<file path="src/rtl/io_responder_pkg.sv">
// Shared types and helpers for the io_responder register target.
package io_responder_pkg;

  typedef enum logic [1:0] {
    IDLE = 2'd0,
    WAIT = 2'd1,
    ACK  = 2'd2
  } state_e;

  typedef logic [31:0] word_t;

  function automatic int unsigned idx_width(input int unsigned n);
    return $clog2(n);
  endfunction

endpackage

</file>
<file path="src/rtl/io_bytewr_reg.sv">
// 32-bit register with per-byte write enables and synchronous reset.
module io_bytewr_reg
  import io_responder_pkg::*;
(
  input  logic        clk_i,
  input  logic        rst_i,
  input  logic [3:0]  be_i,
  input  logic [31:0] d_i,
  output logic [31:0] q_o
);

  word_t q_q;

  always_ff @(posedge clk_i) begin
    if (rst_i) begin
      q_q <= '0;
    end else begin
      for (int unsigned b = 0; b < 4; b++) begin
        if (be_i[b]) q_q[b*8 +: 8] <= d_i[b*8 +: 8];
      end
    end
  end

  assign q_o = q_q;

endmodule

</file>
<file path="src/rtl/io_responder.sv">
// I/O bus register target: address decode, byte-writable register bank,
// read-only ID word, programmable wait states and strobe-held acknowledge.
module io_responder
  import io_responder_pkg::*;
#(
  parameter int unsigned WID   = 32,
  parameter logic [31:0] BASE  = 32'hFD0C_0000,
  parameter logic [31:0] MASK  = 32'hFFFF_0000,
  parameter int unsigned NREG  = 16,
  parameter int unsigned WAITS = 1,
  parameter logic [31:0] ID    = 32'h494F_5230
) (
  input  logic                 clk_i,
  input  logic                 rst_i,
  input  logic                 cyc_i,
  input  logic                 stb_i,
  input  logic                 we_i,
  input  logic [3:0]           sel_i,
  input  logic [31:0]          adr_i,
  input  logic [WID-1:0]       dat_i,
  output logic                 ack_o,
  output logic [WID-1:0]       dat_o,
  output logic [NREG*32-1:0]   regs_o,
  output logic                 wr_stb_o,
  output logic [5:0]           wr_idx_o
);

  localparam int unsigned IW = idx_width(NREG);

  state_e        state_q;
  logic [3:0]    cnt_q;
  logic          we_q;
  logic [3:0]    sel_q;
  word_t         dat_q;
  logic [IW-1:0] idx_q;
  logic          mapped_q;
  logic          ack_q;
  word_t         rdat_q;
  logic          wr_stb_q;
  logic [5:0]    wr_idx_q;

  logic [31:0]   off;
  logic          hit;
  logic          mapped;
  logic [IW-1:0] idx;

  logic          t_we;
  logic [3:0]    t_sel;
  word_t         t_dat;
  logic [IW-1:0] t_idx;
  logic          t_mapped;
  logic          enter_ack;
  logic          do_wr;

  word_t         rv [NREG];

  assign off    = adr_i & ~MASK;
  assign hit    = cyc_i & stb_i & ((adr_i & MASK) == BASE);
  assign mapped = off < 32'(NREG * 4);
  assign idx    = off[IW+1:2];

  // With zero wait states ACK is entered straight from IDLE, so the request
  // fields must come from the bus rather than from the capture registers.
  always_comb begin
    if (state_q == IDLE) begin
      t_we     = we_i;
      t_sel    = sel_i;
      t_dat    = dat_i;
      t_idx    = idx;
      t_mapped = mapped;
    end else begin
      t_we     = we_q;
      t_sel    = sel_q;
      t_dat    = dat_q;
      t_idx    = idx_q;
      t_mapped = mapped_q;
    end
  end

  always_comb begin
    enter_ack = 1'b0;
    if (state_q == IDLE && hit && WAITS == 0) enter_ack = 1'b1;
    if (state_q == WAIT && cyc_i && cnt_q == 4'd1) enter_ack = 1'b1;
  end

  assign do_wr = enter_ack && t_we && t_mapped && (t_idx != IW'(NREG - 1));

  always_ff @(posedge clk_i) begin
    if (rst_i) begin
      state_q  <= IDLE;
      cnt_q    <= '0;
      we_q     <= 1'b0;
      sel_q    <= '0;
      dat_q    <= '0;
      idx_q    <= '0;
      mapped_q <= 1'b0;
      ack_q    <= 1'b0;
      rdat_q   <= '0;
      wr_stb_q <= 1'b0;
      wr_idx_q <= '0;
    end else begin
      wr_stb_q <= 1'b0;
      if (enter_ack) begin
        ack_q    <= 1'b1;
        wr_stb_q <= do_wr;
        if (do_wr) wr_idx_q <= 6'(t_idx);
        rdat_q   <= (!t_we && t_mapped) ? rv[t_idx] : '0;
      end
      unique case (state_q)
        IDLE: begin
          if (hit) begin
            we_q     <= we_i;
            sel_q    <= sel_i;
            dat_q    <= dat_i;
            idx_q    <= idx;
            mapped_q <= mapped;
            cnt_q    <= 4'(WAITS);
            state_q  <= (WAITS == 0) ? ACK : WAIT;
          end
        end
        WAIT: begin
          cnt_q <= cnt_q - 4'd1;
          if (!cyc_i)              state_q <= IDLE;
          else if (cnt_q == 4'd1)  state_q <= ACK;
        end
        ACK: begin
          if (!stb_i || !cyc_i) begin
            state_q <= IDLE;
            ack_q   <= 1'b0;
            rdat_q  <= '0;
          end
        end
        default: state_q <= IDLE;
      endcase
    end
  end

  for (genvar g = 0; g < NREG - 1; g++) begin : g_reg
    io_bytewr_reg u_reg (
      .clk_i (clk_i),
      .rst_i (rst_i),
      .be_i  ((do_wr && t_idx == IW'(g)) ? t_sel : 4'b0000),
      .d_i   (t_dat),
      .q_o   (rv[g])
    );
  end

  assign rv[NREG-1] = ID;

  for (genvar g = 0; g < NREG; g++) begin : g_flat
    assign regs_o[g*32 +: 32] = rv[g];
  end

  assign ack_o    = ack_q;
  assign dat_o    = rdat_q;
  assign wr_stb_o = wr_stb_q;
  assign wr_idx_o = wr_idx_q;

endmodule
</file>
<file path="config.mk">
export PLATFORM = ihp-sg13g2
export DESIGN_NAME = io_responder
export DESIGN_NICKNAME = d
export VERILOG_FILES = /design/src/rtl/io_responder_pkg.sv /design/src/rtl/io_bytewr_reg.sv /design/src/rtl/io_responder.sv
export SDC_FILE = /design/constraint.sdc
export NUM_CORES = 1
export LEC_CHECK = 0
export ABC_AREA = 1
export BUFFER_PORTS_ARGS = -buffer_cell sg13g2_buf_2
export CORE_ASPECT_RATIO = 0.6
export CORE_MARGIN = 17
export CORE_UTILIZATION = 55
export DETAILED_ROUTE_END_ITERATION = 7
export PLACE_DENSITY = 0.79
export SLEW_MARGIN = 20
export SYNTH_ARGS = -nofsm -noshare
export SYNTH_HDL_FRONTEND = slang
export SYNTH_SLANG_ARGS = --single-unit
</file>
<file path="constraint.sdc">
create_clock -name clk_i -period 2 [get_ports clk_i]
set_input_delay 0.1 -clock clk_i [delete_from_list [all_inputs] [get_ports clk_i]]
set_output_delay 0.1 -clock clk_i [all_outputs]
set_load 0.01 [all_outputs]
</file>
; ---- Yosys cells after proc, flatten, opt, wreduce, memory -nomap -nowiden
; Cells that the tools add are included.
[classes]
n_addsub = 1
order_cmp = 2
n_eq_ne = 22
n_mul = 0
bitwise = 4
n_div = 0
n_shift = 0
n_reduce_logical = 33
muxes = 38
[op_table]
columns = op, n
row1 = 32-bit two-way mux, 7
row2 = 32-bit binary-select mux with 4-bit select, 1
row3 = 4-bit two-way mux, 18
row4 = "4-bit == test, second input constant", 7
row5 = 1-bit logical AND, 21
row6 = "16-bit == test, second input constant", 1
row7 = "4-bit by 3-bit == test with 1-bit output, second input constant", 4
row8 = "16-bit by 7-bit less-than comparator with 1-bit output, second input constant", 1
row9 = "4-bit by 1-bit == test with 1-bit output, second input constant", 2
row10 = "4-bit by 2-bit == test with 1-bit output, second input constant", 2
row11 = 2-bit two-way mux, 4
row12 = 4-bit case mux with 2 select lines, 1
row13 = 1-bit two-way mux, 6
row14 = 2-bit case mux with 3 select lines, 1
row15 = 2-bit AND reduction, 3
row16 = "5-bit greater-or-equal comparator, second input constant", 1
row17 = 4-bit NOT with 5-bit output, 1
row18 = 4-bit logical NOT, 1
row19 = "2-bit != test, second input constant", 2
row20 = "4-bit != test, second input constant", 1
row21 = "4-bit by 1-bit subtractor with 4-bit output, second input constant", 1
row22 = 1-bit logical NOT, 3
row23 = "3-bit by 2-bit != test with 1-bit output, second input constant", 1
row24 = 3-bit AND reduction, 1
row25 = other kinds (8), 9
[totals]
memories = 0
mem_bits_rw = 0
rom_bits = 0
word_cells = 171
register_bits = 566
input_bits = 73
latch_bits = 0
output_inout_bits = 552

; ---- Logic depth before layout (Yosys ltp)
; Gate-level depths: netlist of the first run.
[logic_depth]
ltp_word = 10
depth_mapped = 17

; ---- Modules after synthesis
; Synthesis of the first run repeated with hierarchy kept, for this count alone.
[hier_totals]
cells_unflattened = 5342
hier_area_um2 = 73648.3
[by_module_without_submodules]
columns = mod, seq_area_each_um2, instances, cells_per_inst, area_per_inst_um2
row1 = io_bytewr_reg, 1567.6, 15, 237, 3725.0
row2 = io_responder, 4213.0, 1, 1787, 17773.9

; ---- Worst setup path after synthesis of the first run
; No wires, ideal clock.
[synth_timing]
path_type = register -> register
from = reg state_q[1]
to = reg g_reg[13].u_reg.q_q[23]
stages_incl_launch_ff = 17
path_buffers = 8
slack_ns = 0.408
required_time_ns = 1.881
setup_time_ns = 0.119
t_arrival_ns = 1.473
path_cell_list = dfrbpq_1 buf_16 nor2_2 buf_8 o21ai_1 buf_8 nand2_2 buf_8 o21ai_1 buf_4 nor3_2 buf_8 buf_16 nand3_1 buf_8 nand2_1 nor2b_2
[synth_between]
elab_chain_cells = 9
[synth_rtl]
columns = item, line
row1 = start: declaration, io_responder.sv:30  ; state_e state_q;
row2 = start signal: assignment, io_responder.sv:118  ; state_q <= (WAITS == 0) ? ACK : WAIT;
row3 = 2-bit by 1-bit == test with 1-bit output, io_responder.sv:83  ; if (state_q == WAIT && cyc_i && cnt_q == 4'd1) enter_ack = 1'b1;
row4 = 1-bit logical AND (2 in a row), io_responder.sv:83
row5 = 1-bit two-way mux, io_responder.sv:83
row6 = 1-bit logical AND (3 in a row), io_responder.sv:86  ; assign do_wr = enter_ack && t_we && t_mapped && (t_idx != IW'(NREG - 1));
row7 = 1-bit logical AND, io_responder.sv:142  ; .be_i ((do_wr && t_idx == IW'(g)) ? t_sel : 4'b0000),
row8 = 4-bit two-way mux, io_responder.sv:142
row9 = end signal: indexed assignment, io_bytewr_reg.sv:19  ; if (be_i[b]) q_q[b*8 +: 8] <= d_i[b*8 +: 8];
row10 = end: declaration, io_bytewr_reg.sv:12  ; word_t q_q;
; Several ways; a longest one is shown, not always the timed one.
; A chain may end at the register's enable or synchronous reset.

; ---- Worst setup path in the final report of the first run
[layout_timing]
from = reg state_q[1]
to = reg rdat_q[23], in the netlist dat_o[23]
[layout_between]
elab_chain_cells = 10
[layout_rtl]
columns = item, line
row1 = 2-bit logical NOT, io_responder.sv:65  ; if (state_q == IDLE) begin
row2 = 4-bit two-way mux, io_responder.sv:65
row3 = 4-bit NOT with 5-bit output (not written as such), io_responder.sv:107  ; rdat_q <= (!t_we && t_mapped) ? rv[t_idx] : '0;
row4 = 32-bit binary-select mux with 4-bit select, io_responder.sv:107
row5 = 32-bit two-way mux (not written as such) (2 in a row), io_responder.sv:107
row6 = 32-bit two-way mux, io_responder.sv:107
row7 = 32-bit two-way mux, io_responder.sv:103  ; if (enter_ack) begin
row8 = 32-bit two-way mux, io_responder.sv:127  ; if (!stb_i || !cyc_i) begin
row9 = 32-bit two-way mux (*), io_responder.sv:109  ; unique case (state_q)
row10 = end signal: assignment, io_responder.sv:107
row11 = end: declaration, io_responder.sv:38  ; word_t rdat_q;
; Mark *: on every way between the ends. The rest lies on a longest branch, timed or not. The select of a mux whose other input is x is not followed.

==> results.json, run 1 <==
{
  "grt.total_usage_pct": 18.1,
  "crit_path_end_kind": "register",
  "whs_path_depth": 6,
  "cts_buffers": 88,
  "slowest_delay_ps": 200,
  "cts_tree": "done",
  "route.metal4.wl_mm": 17.1,
  "yosysTopAreaCell": "dfrbpq_1",
  "drv_fanout": 1,
  "dr_wl_metal3_mm": 101,
  "synth-simple-area-share_pct": 44.7,
  "relSlewSlack_pct": 75.2,
  "drt_iter0_drc": 3646,
  "overflow": 0,
  "root_buffer": "buf_16",
  "slew_violations": 0,
  "clock.fmax_ghz": 0.514,
  "grt_pass1_vias": 36000,
  "whs_ps": 91.4,
  "status": "complete, but fails checks",
  "rsz0062_at_grt": "true",
  "die_area_sq_um": 145000,
  "clk_latency_ps": 340,
  "netlist_instances": 4563,
  "hold_viol": 0,
  "dr.pass1.iters": 7,
  "placed_cells": 6056,
  "start_util_pct": 55.7,
  "hp-class": "input pin to register",
  "io_pins": 625,
  "synth_top_cells_by_count": "nand2_1, dfrbpq_1, nand4_1, nor2b_1, nor2_1",
  "post-place-ws_ps": -196,
  "reg2reg_to": "dat_o[23]$_SDFF_PP0_",
  "synth_seq_cells": 566,
  "timing.final.ws_setup_ps": 54.3,
  "gp_congestion": 0.563,
  "reg2reg_from": "state_q[1]$_SDFFE_PP0P_",
  "cp.arrival_ps": 2160,
  "power.total_mw": 27.9,
  "fin_crit_ps": 1950,
  "required_ps": 2210,
  "p_leak_nw": 2750,
  "critical_path.cell_chain": "nor2_2 -> inv_2 -> nand2_1 -> nand2_1 -> buf_4 -> buf_1 -> nand3_1 -> nand2_1 -> nor2_1 -> nor2b_1 -> buf_2 -> nor2_1 -> nand2_1 -> nand2_1 -> a21oi_1",
  "tapCellCount": 0,
  "grt_max_degree": 17,
  "timing.max_cap.violations": 0,
  "final_antenna_net_count": 0,
  "ys_warn_count": 1,
  "n_antenna_cell": 0,
  "routed_wl_mm": 211,
  "dominantRegCellSynth": "dfrbpq_1",
  "clkSlewWorstSetupHoldPaths_ps": 30,
  "worstMarginPinSlew_ps": 623,
  "synth_comb_area_leader": "simple AND/OR/NAND/NOR gates",
  "min_to": "mapped_q$_SDFFE_PP0P_",
  "yosysMostFrequentCell": "nand2_1",
  "ctsHtreeMaxLevel": 4,
  "synth_xor_xnor_area_share_pct": 0.0221,
  "viasPerCell": 5.99,
  "drive_gt1_share_pct": 24.4,
  "crit_top_cell": "nand2_1",
  "die_h_um": 302,
  "syn_to_final_growth_pct": 26.6,
  "synthMuxAreaShare_pct": 0,
  "wl_metal2_mm": 90.4,
  "peakVddDrop_mv": 17.0,
  "clockBufferDepth": 3,
  "startpoint_type": "register",
  "synth_area_sq_um": 65600,
  "antenna_found_initial": 1,
  "finalCritPeriodShare_pct": 97.3,
  "synth.area.top_cells": "dfrbpq_1, nand2_1, nand4_1",
  "synth_top_area_share_pct": 42.3,
  "setup.worst_path.class": "register to register",
  "stdcell_count": 6241,
  "via_count": 37400,
  "dp_hpwl_mm": 170,
  "core_area_sq_um": 118000,
  "clkSinkCount": 566,
  "critPathSlowestCell": "nand2_1",
  "power_density_nw_per_um2": 335,
  "synth.distinct_cells": 34,
  "rows": 70,
  "r2r_cells": 15,
  "post_drt_wl_per_cell_um": 33.8,
  "yosysSeqAreaShare_pct": 42.3,
  "syn_area_per_cell_sq_um": 14.4,
  "min-delay-start": "adr_i[7]",
  "setup_violations": 0,
  "violations": "fanout limit",
  "crit_fanout": 7,
  "fp.dieW_um": 480,
  "grt_pass1_wl_mm": 294,
  "r2r_slack_ps": 50,
  "fin_nets": 6306,
  "skew_ps": 13.5,
  "synth_compound_area_share_pct": 2.72,
  "drc": 0,
  "portBuffers": 588,
  "fin_util_pct": 70.5
}
## flip-flops by register name (all words and copies together), names as in the netlist
signal,count
g.u_reg.q_o,480
dat_o,32
dat_q,32
cnt_q,4
idx_q,4
sel_q,4
wr_idx_o,4
state_q,2
ack_o,1
mapped_q,1
we_q,1
wr_stb_o,1
## placed cells by master, fill, tap and decap left out
master	n
a21o_1	1
a21oi_1	92
a21oi_2	27
a22oi_1	1
and2_1	1
and2_2	1
buf_1	493
buf_16	98
buf_2	763
buf_4	101
buf_8	86
dfrbpq_1	566
dlygate4sd3_1	43
inv_1	98
inv_2	5
inv_4	2
nand2_1	1042
nand2_2	14
nand2b_1	191
nand2b_2	251
nand3_1	326
nand3b_1	1
nand4_1	482
nor2_1	335
nor2_2	28
nor2b_1	378
nor2b_2	143
nor3_1	4
nor3_2	5
nor4_1	1
nor4_2	1
o21ai_1	59
or2_1	1
tiehi	579
tielo	21
xor2_1	1
## where the power goes
group,internal [mW],total (mW),switching [mW]
logic,0.529,1.72,1.19
clock network,7.04,10.8,3.76
registers,15.3,15.3,0.00000167
## stage by stage
step,area [sq um],TNS (ps)
floorplan,70000,0
global placement,77000,-1960
detailed placement,77000,-7880
CTS,82400,0
global route,83100,-301
finish,83100,0
## critical path, delay by kind of cell (launching register included)
| kind | cells | cell delay (ps) |
|---|---|---|
| and+or+nand+nor | 10 | 1080 |
| AOI/OAI and AO/OA | 1 | 90 |
| DFF | 1 | 180 |
| buffers and inverters | 4 | 470 |
## repair_timing
item / CTS / global route
endpoints found under the setup margin: 161 / 456
pin swaps: 4 / 13
gates resized for setup: 11 / 119
setup buffers: 21 / 25
cloned: 0 / 0
hold buffers: 43 / 0
hold endpoints to repair: 48 / 0
## how the worst max path moves through the flow
stage	from	slack [ps]	end
2_1_floorplan	state_q[1]$_SDFFE_PP0P_	410	g_reg[13].u_reg.q_o[23]$_SDFFE_PP0P_
6_report	state_q[1]$_SDFFE_PP0P_	50	dat_o[23]$_SDFF_PP0_
5_1_grt	state_q[1]$_SDFFE_PP0P_	-30	dat_o[0]$_SDFF_PP0_
3_3_place_gp	state_q[1]$_SDFFE_PP0P_	-140	g_reg[14].u_reg.q_o[11]$_SDFFE_PP0P_
3_5_place_dp	state_q[1]$_SDFFE_PP0P_	-200	g_reg[13].u_reg.q_o[11]$_SDFFE_PP0P_
4_1_cts	state_q[0]$_SDFFE_PP0P_	0.08	dat_o[16]$_SDFF_PP0_
## final cells by class
type                    count  area [sq um]
clock buffers              97          4400
clock inverters             1          7.26
fillers                  5717         34800
inverters                 104           584
multi-input cells        3386         31300
flip-flops and latches    566         27700
tie cells                 600          4350
repair buffers           1487         14700
## per-layer routing
metal,vias up,share of wire [%],track usage [%]
Metal5,-,1.2,0.488
Metal4,141,8.1,1.95
Metal3,2046,48,32.1
Metal2,17100,43,38.5
Metal1,18000,-,-
## logic make-up (layout without fill, tap and decap cells)
family	Yosys count	count (layout)
AND/OR/NAND/NOR	3205	3205
buffers and inverters	609	1689
flip-flops	566	566
AO/OA/AOI/OAI	180	180
other	2	600
XOR/XNOR	1	1
(Power assumes the default switching activity.)
==> run 2: changes to the inputs <==
ABC_AREA = 0   (was 1)
PLACE_DENSITY = 0.8   (was 0.79)
==> run 2 against run 1 <==
- the flow still finishes with violations (fanout limit)
- synthesized cell count decreased by 26%
- core utilization increased by 0.66 points
- non-clock buffer count decreased by 342
- combinational power decreased by 33%
- worst hold slack got worse by 2.6 ps
- critical endpoint is now g_reg[0].u_reg.q_o[20]$_SDFFE_PP0P_
- first-iteration DRC count decreased by 31%
==> results.json, run 2 <==
{
  "clkSlewWorstSetupHoldPaths_ps": 30,
  "power.share.combinational_pct": 4.3,
  "setup_violations": 0,
  "synth_xor_xnor_area_share_pct": 0,
  "synth_area_sq_um": 57700,
  "cts_buffers": 88,
  "reg2reg_to": "g_reg[0].u_reg.q_o[20]$_SDFFE_PP0P_",
  "critical_path.cell_chain": "buf_2 -> nand3b_1 -> or4_1 -> a221oi_1 -> buf_8 -> buf_8 -> buf_1 -> and4_1 -> nand2_1 -> a21oi_1",
  "r2r_slack_ps": 120,
  "synth_top_area_share_pct": 48.1,
  "clkSinkCount": 566,
  "grt.total_usage_pct": 16.3,
  "drc": 0,
  "core_area_sq_um": 103000,
  "grt_max_degree": 17,
  "hold_viol": 0,
  "synth.area.top_cells": "dfrbpq_1, mux2_1, nand2_1",
  "start_util_pct": 56.2,
  "synth_comb_area_leader": "simple AND/OR/NAND/NOR gates",
  "yosysSeqAreaShare_pct": 48.1,
  "synth.distinct_cells": 35,
  "p_seq_share_pct": 56.3,
  "via_count": 29200,
  "post_drt_wl_per_cell_um": 35.7,
  "ctsHtreeMaxLevel": 4,
  "min-delay-start": "adr_i[3]",
  "critPathSlowestCell": "and4_1",
  "min_to": "idx_q[1]$_SDFFE_PP0P_",
  "clockBufferDepth": 3,
  "synth_compound_area_share_pct": 9.42,
  "synth_seq_cells": 566,
  "fin_crit_ps": 1880,
  "skew_ps": 6.39,
  "die_area_sq_um": 129000,
  "synthMuxAreaShare_pct": 8.20,
  "final_antenna_net_count": 0,
  "dominantRegCellSynth": "dfrbpq_1",
  "slew_violations": 0,
  "swShare_pct": 16.4,
  "peakVddDrop_mv": 7.85,
  "fin_nets": 4815,
  "layout_commonest_cell": "buf_2",
  "timing.max_cap.violations": 0,
  "n_fill_cell": 4630,
  "ys_warn_count": 1,
  "die_h_um": 285,
  "yosysTopAreaCell": "dfrbpq_1",
  "fp.dieW_um": 452,
  "crit_path_end_kind": "register",
  "n_antenna_cell": 0,
  "hp-class": "input pin to register",
  "dr.pass1.iters": 7,
  "relSlewSlack_pct": 84.5,
  "slowest_delay_ps": 310,
  "tapCellCount": 0,
  "syn_area_per_cell_sq_um": 17.2,
  "grt_pass1_vias": 28700,
  "status": "complete, but fails checks",
  "drt_iter0_drc": 2511,
  "rsz0062_at_grt": "false",
  "viasPerCell": 6.15,
  "largest_reg_flops": 480,
  "worstMarginPinSlew_ps": 389,
  "rows": 65,
  "setup.worst_path.class": "register to register",
  "p_clk_share_pct": 39.4,
  "antenna_found_initial": 1,
  "clk_latency_ps": 330,
  "power.total_mw": 27.2,
  "cts_tree": "done",
  "synth_top_cells_by_count": "dfrbpq_1, nand2_1, nor2_1, a21oi_1, mux2_1",
  "drive_gt1_share_pct": 28.1,
  "finalCritPeriodShare_pct": 94.0,
  "synth-simple-area-share_pct": 25.5,
  "p_int_mw": 22.8,
  "violations": "fanout limit",
  "clock.fmax_ghz": 0.532,
  "syn_to_final_growth_pct": 26.5,
  "routed_wl_mm": 170,
  "crit_top_cell": "buf_8",
  "overflow": 0,
  "reg2reg_from": "state_q[0]$_SDFFE_PP0P_",
  "gp_congestion": 0.551,
  "switchingPower_mw": 4.47,
  "p_leak_nw": 2360,
  "root_buffer": "buf_16",
  "cp.arrival_ps": 2070,
  "crit_fanout": 8,
  "yosysMostFrequentCell": "dfrbpq_1",
  "grt_pass1_wl_mm": 240,
  "netlist_instances": 3354,
  "r2r_cells": 10,
  "portBuffers": 588,
  "io_pins": 625,
  "layout_common_cells": "buf_2, tiehi, dfrbpq_1, nand2_1, nor2_1",
  "required_ps": 2200,
  "dp_hpwl_mm": 133,
  "power_density_nw_per_um2": 373,
  "drv_fanout": 1,
  "whs_path_depth": 5,
  "fin_tns_setup_ps": 0,
  "startpoint_type": "register"
}
-- run 2: area by class of cell --
| class | count | area [sq um] | area share, % |
|---|---|---|---|
| multi-input cells | 2334 | 24900 | 34.1 |
| repair buffers | 1145 | 11600 | 15.9 |
| tie cells | 600 | 4350 | 5.97 |
| clock buffers | 97 | 4400 | 6.03 |
| flip-flops and latches | 566 | 27700 | 38.0 |
| inverters | 7 | 38.1 | 0.0522 |
| clock inverters | 1 | 7.26 | 0.00994 |
-- run 2: cell families (layout without fill, tap and decap cells) --
family | Yosys count | after routing
AOI/OAI and AO/OA | 518 | 518
muxes | 251 | 251
buffers and inverters | 452 | 1250
and+or+nand+nor | 1565 | 1565
other | 2 | 600
DFF | 566 | 566
-- run 2: critical path, delay by kind of cell (launching register included) --
kind,cells,cell delay [ps]
flops,1,190
compound gates,2,280
simple gates,4,810
buf+inv,4,470
-- run 2: power groups by stage --
stage | Clock (mW) | Sequential [mW] | Combinational [mW]
floorplan | 0 | 15.5 | 0.669
global placement | 0 | 15.5 | 1.05
detailed placement | 0 | 15.5 | 1.05
CTS | 10.7 | 15.3 | 1.11
global route | 11.1 | 15.3 | 1.24
finish | 10.7 | 15.3 | 1.16
-- run 2: what timing repair did --
action / in CTS / in global routing
endpoints found under the setup margin: 0 / 276
setup buffers: 0 / 4
hold endpoints to repair: 44 / 0
resized for setup: 0 / 20
hold buffers: 45 / 0
-- run 2: worst max-delay path by stage --
stage | start | to | cells past startpoint
final | state_q[0]$_SDFFE_PP0P_ | g_reg[0].u_reg.q_o[20]$_SDFFE_PP0P_ | 10
after global placement | state_q[1]$_SDFFE_PP0P_ | g_reg[6].u_reg.q_o[30]$_SDFFE_PP0P_ | 8
after detailed placement | state_q[1]$_SDFFE_PP0P_ | g_reg[0].u_reg.q_o[18]$_SDFFE_PP0P_ | 7
after CTS | state_q[1]$_SDFFE_PP0P_ | g_reg[0].u_reg.q_o[20]$_SDFFE_PP0P_ | 7
after global routing | state_q[1]$_SDFFE_PP0P_ | dat_o[17]$_SDFF_PP0_ | 10
after floorplan | state_q[1]$_SDFFE_PP0P_ | g_reg[8].u_reg.q_o[13]$_SDFFE_PP0P_ | 13
-- run 2: metal layers --
metal,part of all wire (%),vias to the layer above,wire length (um),GRT usage [%]
Metal5,0.28,-,473,0.0762
Metal4,5.9,33,10000,0.796
Metal3,45,1282,77100,27.1
Metal2,48,14000,82100,38.4
Metal1,-,13900,-,-
-- run 2: stage by stage --
stage               cells  hold WS [ps]  setup WS, ps  utilization, %  instance area, sq um
floorplan            3952           188           408               -                 62000
global placement     4603           276           104            66.1                 67800
detailed placement   4603           273          41.5            66.1                 67800
CTS                  4746          23.3          17.2            71.1                 72900
global route         4750          59.7          1.28            71.1                 73000
finish               4750          88.8           121            71.1                 73000
==> run 3: changes to the inputs <==
GPL_TIMING_DRIVEN = 0   (was default)
MAX_ROUTING_LAYER = Metal4   (was default)
==> run 3 against run 2 <==
- the flow finishes with violations (DRC, fanout limit, setup timing)
- combinational power is 49% higher
- cell area is 5.4% higher
- worst setup slack lost 280 ps
- non-clock buffer count is 184 higher
- global-route usage is 15 points higher
- clock power about the same
- largest power group unchanged
==> results.json, run 3 (synthesized netlist as in run 2, its figures left out) <==
{
  "min_to": "ack_o$_SDFF_PP0_",
  "rsz0062_at_grt": "true",
  "start_util_pct": 56.2,
  "crit_top_cell": "buf_1",
  "relSlewSlack_pct": 75.9,
  "crit_path_end_kind": "register",
  "power_density_nw_per_um2": 363,
  "via_count": 33800,
  "place_area_sq_um": 68900,
  "routed_wl_mm": 238,
  "r2r_slack_ps": -150,
  "drt_iter0_drc": 4955,
  "clockBufferDepth": 3,
  "fin_crit_ps": 2150,
  "drv_fanout": 1,
  "fin_nets": 4999,
  "die_h_um": 285,
  "layout_commonest_cell": "buf_2",
  "portBuffers": 584,
  "path_buf_inv": 23,
  "whs_path_depth": 4,
  "crit_cells": 25,
  "grt_pass1_vias": 31200,
  "cts_tree": "done",
  "power.total_mw": 27.9,
  "finalCritPeriodShare_pct": 108,
  "grt.total_usage_pct": 31.3,
  "io_pins": 625,
  "antenna_found_initial": 0,
  "rows": 65,
  "die_area_sq_um": 129000,
  "setup_violations": 143,
  "crit_family": "buffers and inverters",
  "crit_fanout": 7,
  "clk_latency_ps": 380,
  "startpoint_type": "register",
  "n_fill_cell": 4380,
  "layout_common_cells": "buf_2, tiehi, dfrbpq_1, nand2_1, nor2_1",
  "grt_max_degree": 17,
  "core_area_sq_um": 103000,
  "critPathSlowestCell": "dfrbpq_1",
  "ctsHtreeMaxLevel": 4,
  "drc": 3,
  "root_buffer": "buf_16",
  "skew_ps": 51.9,
  "fp.dieW_um": 452,
  "p_leak_nw": 2210,
  "r2r_cells": 25,
  "hold_viol": 0,
  "hp-class": "input pin to register",
  "viasPerCell": 6.86,
  "timing.final.ws_setup_ps": -155,
  "largest_reg_flops": 480,
  "fin_area_sq_um": 76900,
  "setup.worst_path.class": "register to register",
  "clock.fmax_ghz": 0.464,
  "grt_pass1_wl_mm": 312,
  "worstMarginPinSlew_ps": 604,
  "n_antenna_cell": 0,
  "final_antenna_net_count": 0,
  "reg2reg_to": "cnt_q[1]$_SDFFE_PP0P_",
  "dr.pass1.iters": 8,
  "clkSlewWorstSetupHoldPaths_ps": 30,
  "reg2reg_from": "state_q[0]$_SDFFE_PP0P_",
  "peakVddDrop_mv": 12.5,
  "cp.arrival_ps": 2390,
  "clkSinkCount": 566,
  "required_ps": 2240,
  "slew_violations": 0,
  "dp_hpwl_mm": 189,
  "post_drt_wl_per_cell_um": 48.2,
  "min-delay-start": "rst_i",
  "status": "complete, but fails checks",
  "slowest_delay_ps": 200,
  "violations": "DRC, fanout limit, setup timing",
  "tapCellCount": 0,
  "drive_gt1_share_pct": 32.8,
  "cts_buffers": 88,
  "gp_congestion": 0.732,
  "timing.max_cap.violations": 0,
  "overflow": 0,
  "syn_to_final_growth_pct": 33.3
}
## run 3: worst max-delay path by stage
stage | from | to | slack, ps
after floorplan | state_q[1]$_SDFFE_PP0P_ | g_reg[8].u_reg.q_o[13]$_SDFFE_PP0P_ | 410
after global placement | state_q[1]$_SDFFE_PP0P_ | dat_o[26]$_SDFF_PP0_ | -100
after detailed placement | state_q[1]$_SDFFE_PP0P_ | g_reg[12].u_reg.q_o[24]$_SDFFE_PP0P_ | -1280
after CTS | state_q[1]$_SDFFE_PP0P_ | dat_o[4]$_SDFF_PP0_ | 2
after global routing | state_q[0]$_SDFFE_PP0P_ | cnt_q[2]$_SDFFE_PP0P_ | -220
final | state_q[0]$_SDFFE_PP0P_ | cnt_q[1]$_SDFFE_PP0P_ | -150
## run 3: layer usage
metal / wire length, um / global-route usage, % / part of all wire (%) / vias to the layer above
Metal5: 0 / - / 0 / -
Metal1: - / - / - / 14300
Metal3: 117000 / 41.1 / 49 / 3131
Metal4: 27900 / 1.60 / 12 / 0
Metal2: 93200 / 48.6 / 39 / 16400
## run 3: repair_timing
item,CTS,global route
hold buffers,48,0
hold endpoints to repair,45,0
gates resized for setup,299,166
setup endpoints to repair,560,402
setup buffers,11,36
pin swaps,23,39
## run 3: where the power goes
part	internal, mW	total, mW	switching [mW]
Clock	7.04	10.8	3.80
Combinational	0.510	1.73	1.22
Sequential	15.3	15.3	0.00000126
Total	22.9	27.9	5.02
## run 3: area by class of cell
| type | count | area, sq um | area share (%) |
|---|---|---|---|
| flip-flops and latches | 566 | 27700 | 36.0 |
| multi-input cells | 2334 | 25300 | 32.8 |
| repair buffers | 889 | 9520 | 12.4 |
| plain buffers | 440 | 5640 | 7.33 |
| clock buffers | 97 | 4400 | 5.72 |
| tie cells | 600 | 4350 | 5.66 |
| inverters | 7 | 38.1 | 0.0495 |
| clock inverters | 1 | 7.26 | 0.00943 |
## run 3: stage by stage
step / hold slack [ps] / std cells / util (%) / setup WS (ps) / TNS (ps)
detailed placement: 273 / 4746 / 67.1 / -1280 / -450600
finish: 88.7 / 4934 / 75.0 / -155 / -4340
global placement: 274 / 4536 / 65.6 / -103 / -319
global route: 75.5 / 4934 / 75.0 / -222 / -5360
CTS: 51.9 / 4899 / 73.7 / 2.30 / 0
floorplan: 188 / 3952 / - / 408 / 0
## run 3: tightest hold or removal path, cell delays in order
cell and delay (ps):
buf_2 60, a21o_1 60, buf_1 120, a21oi_1 60
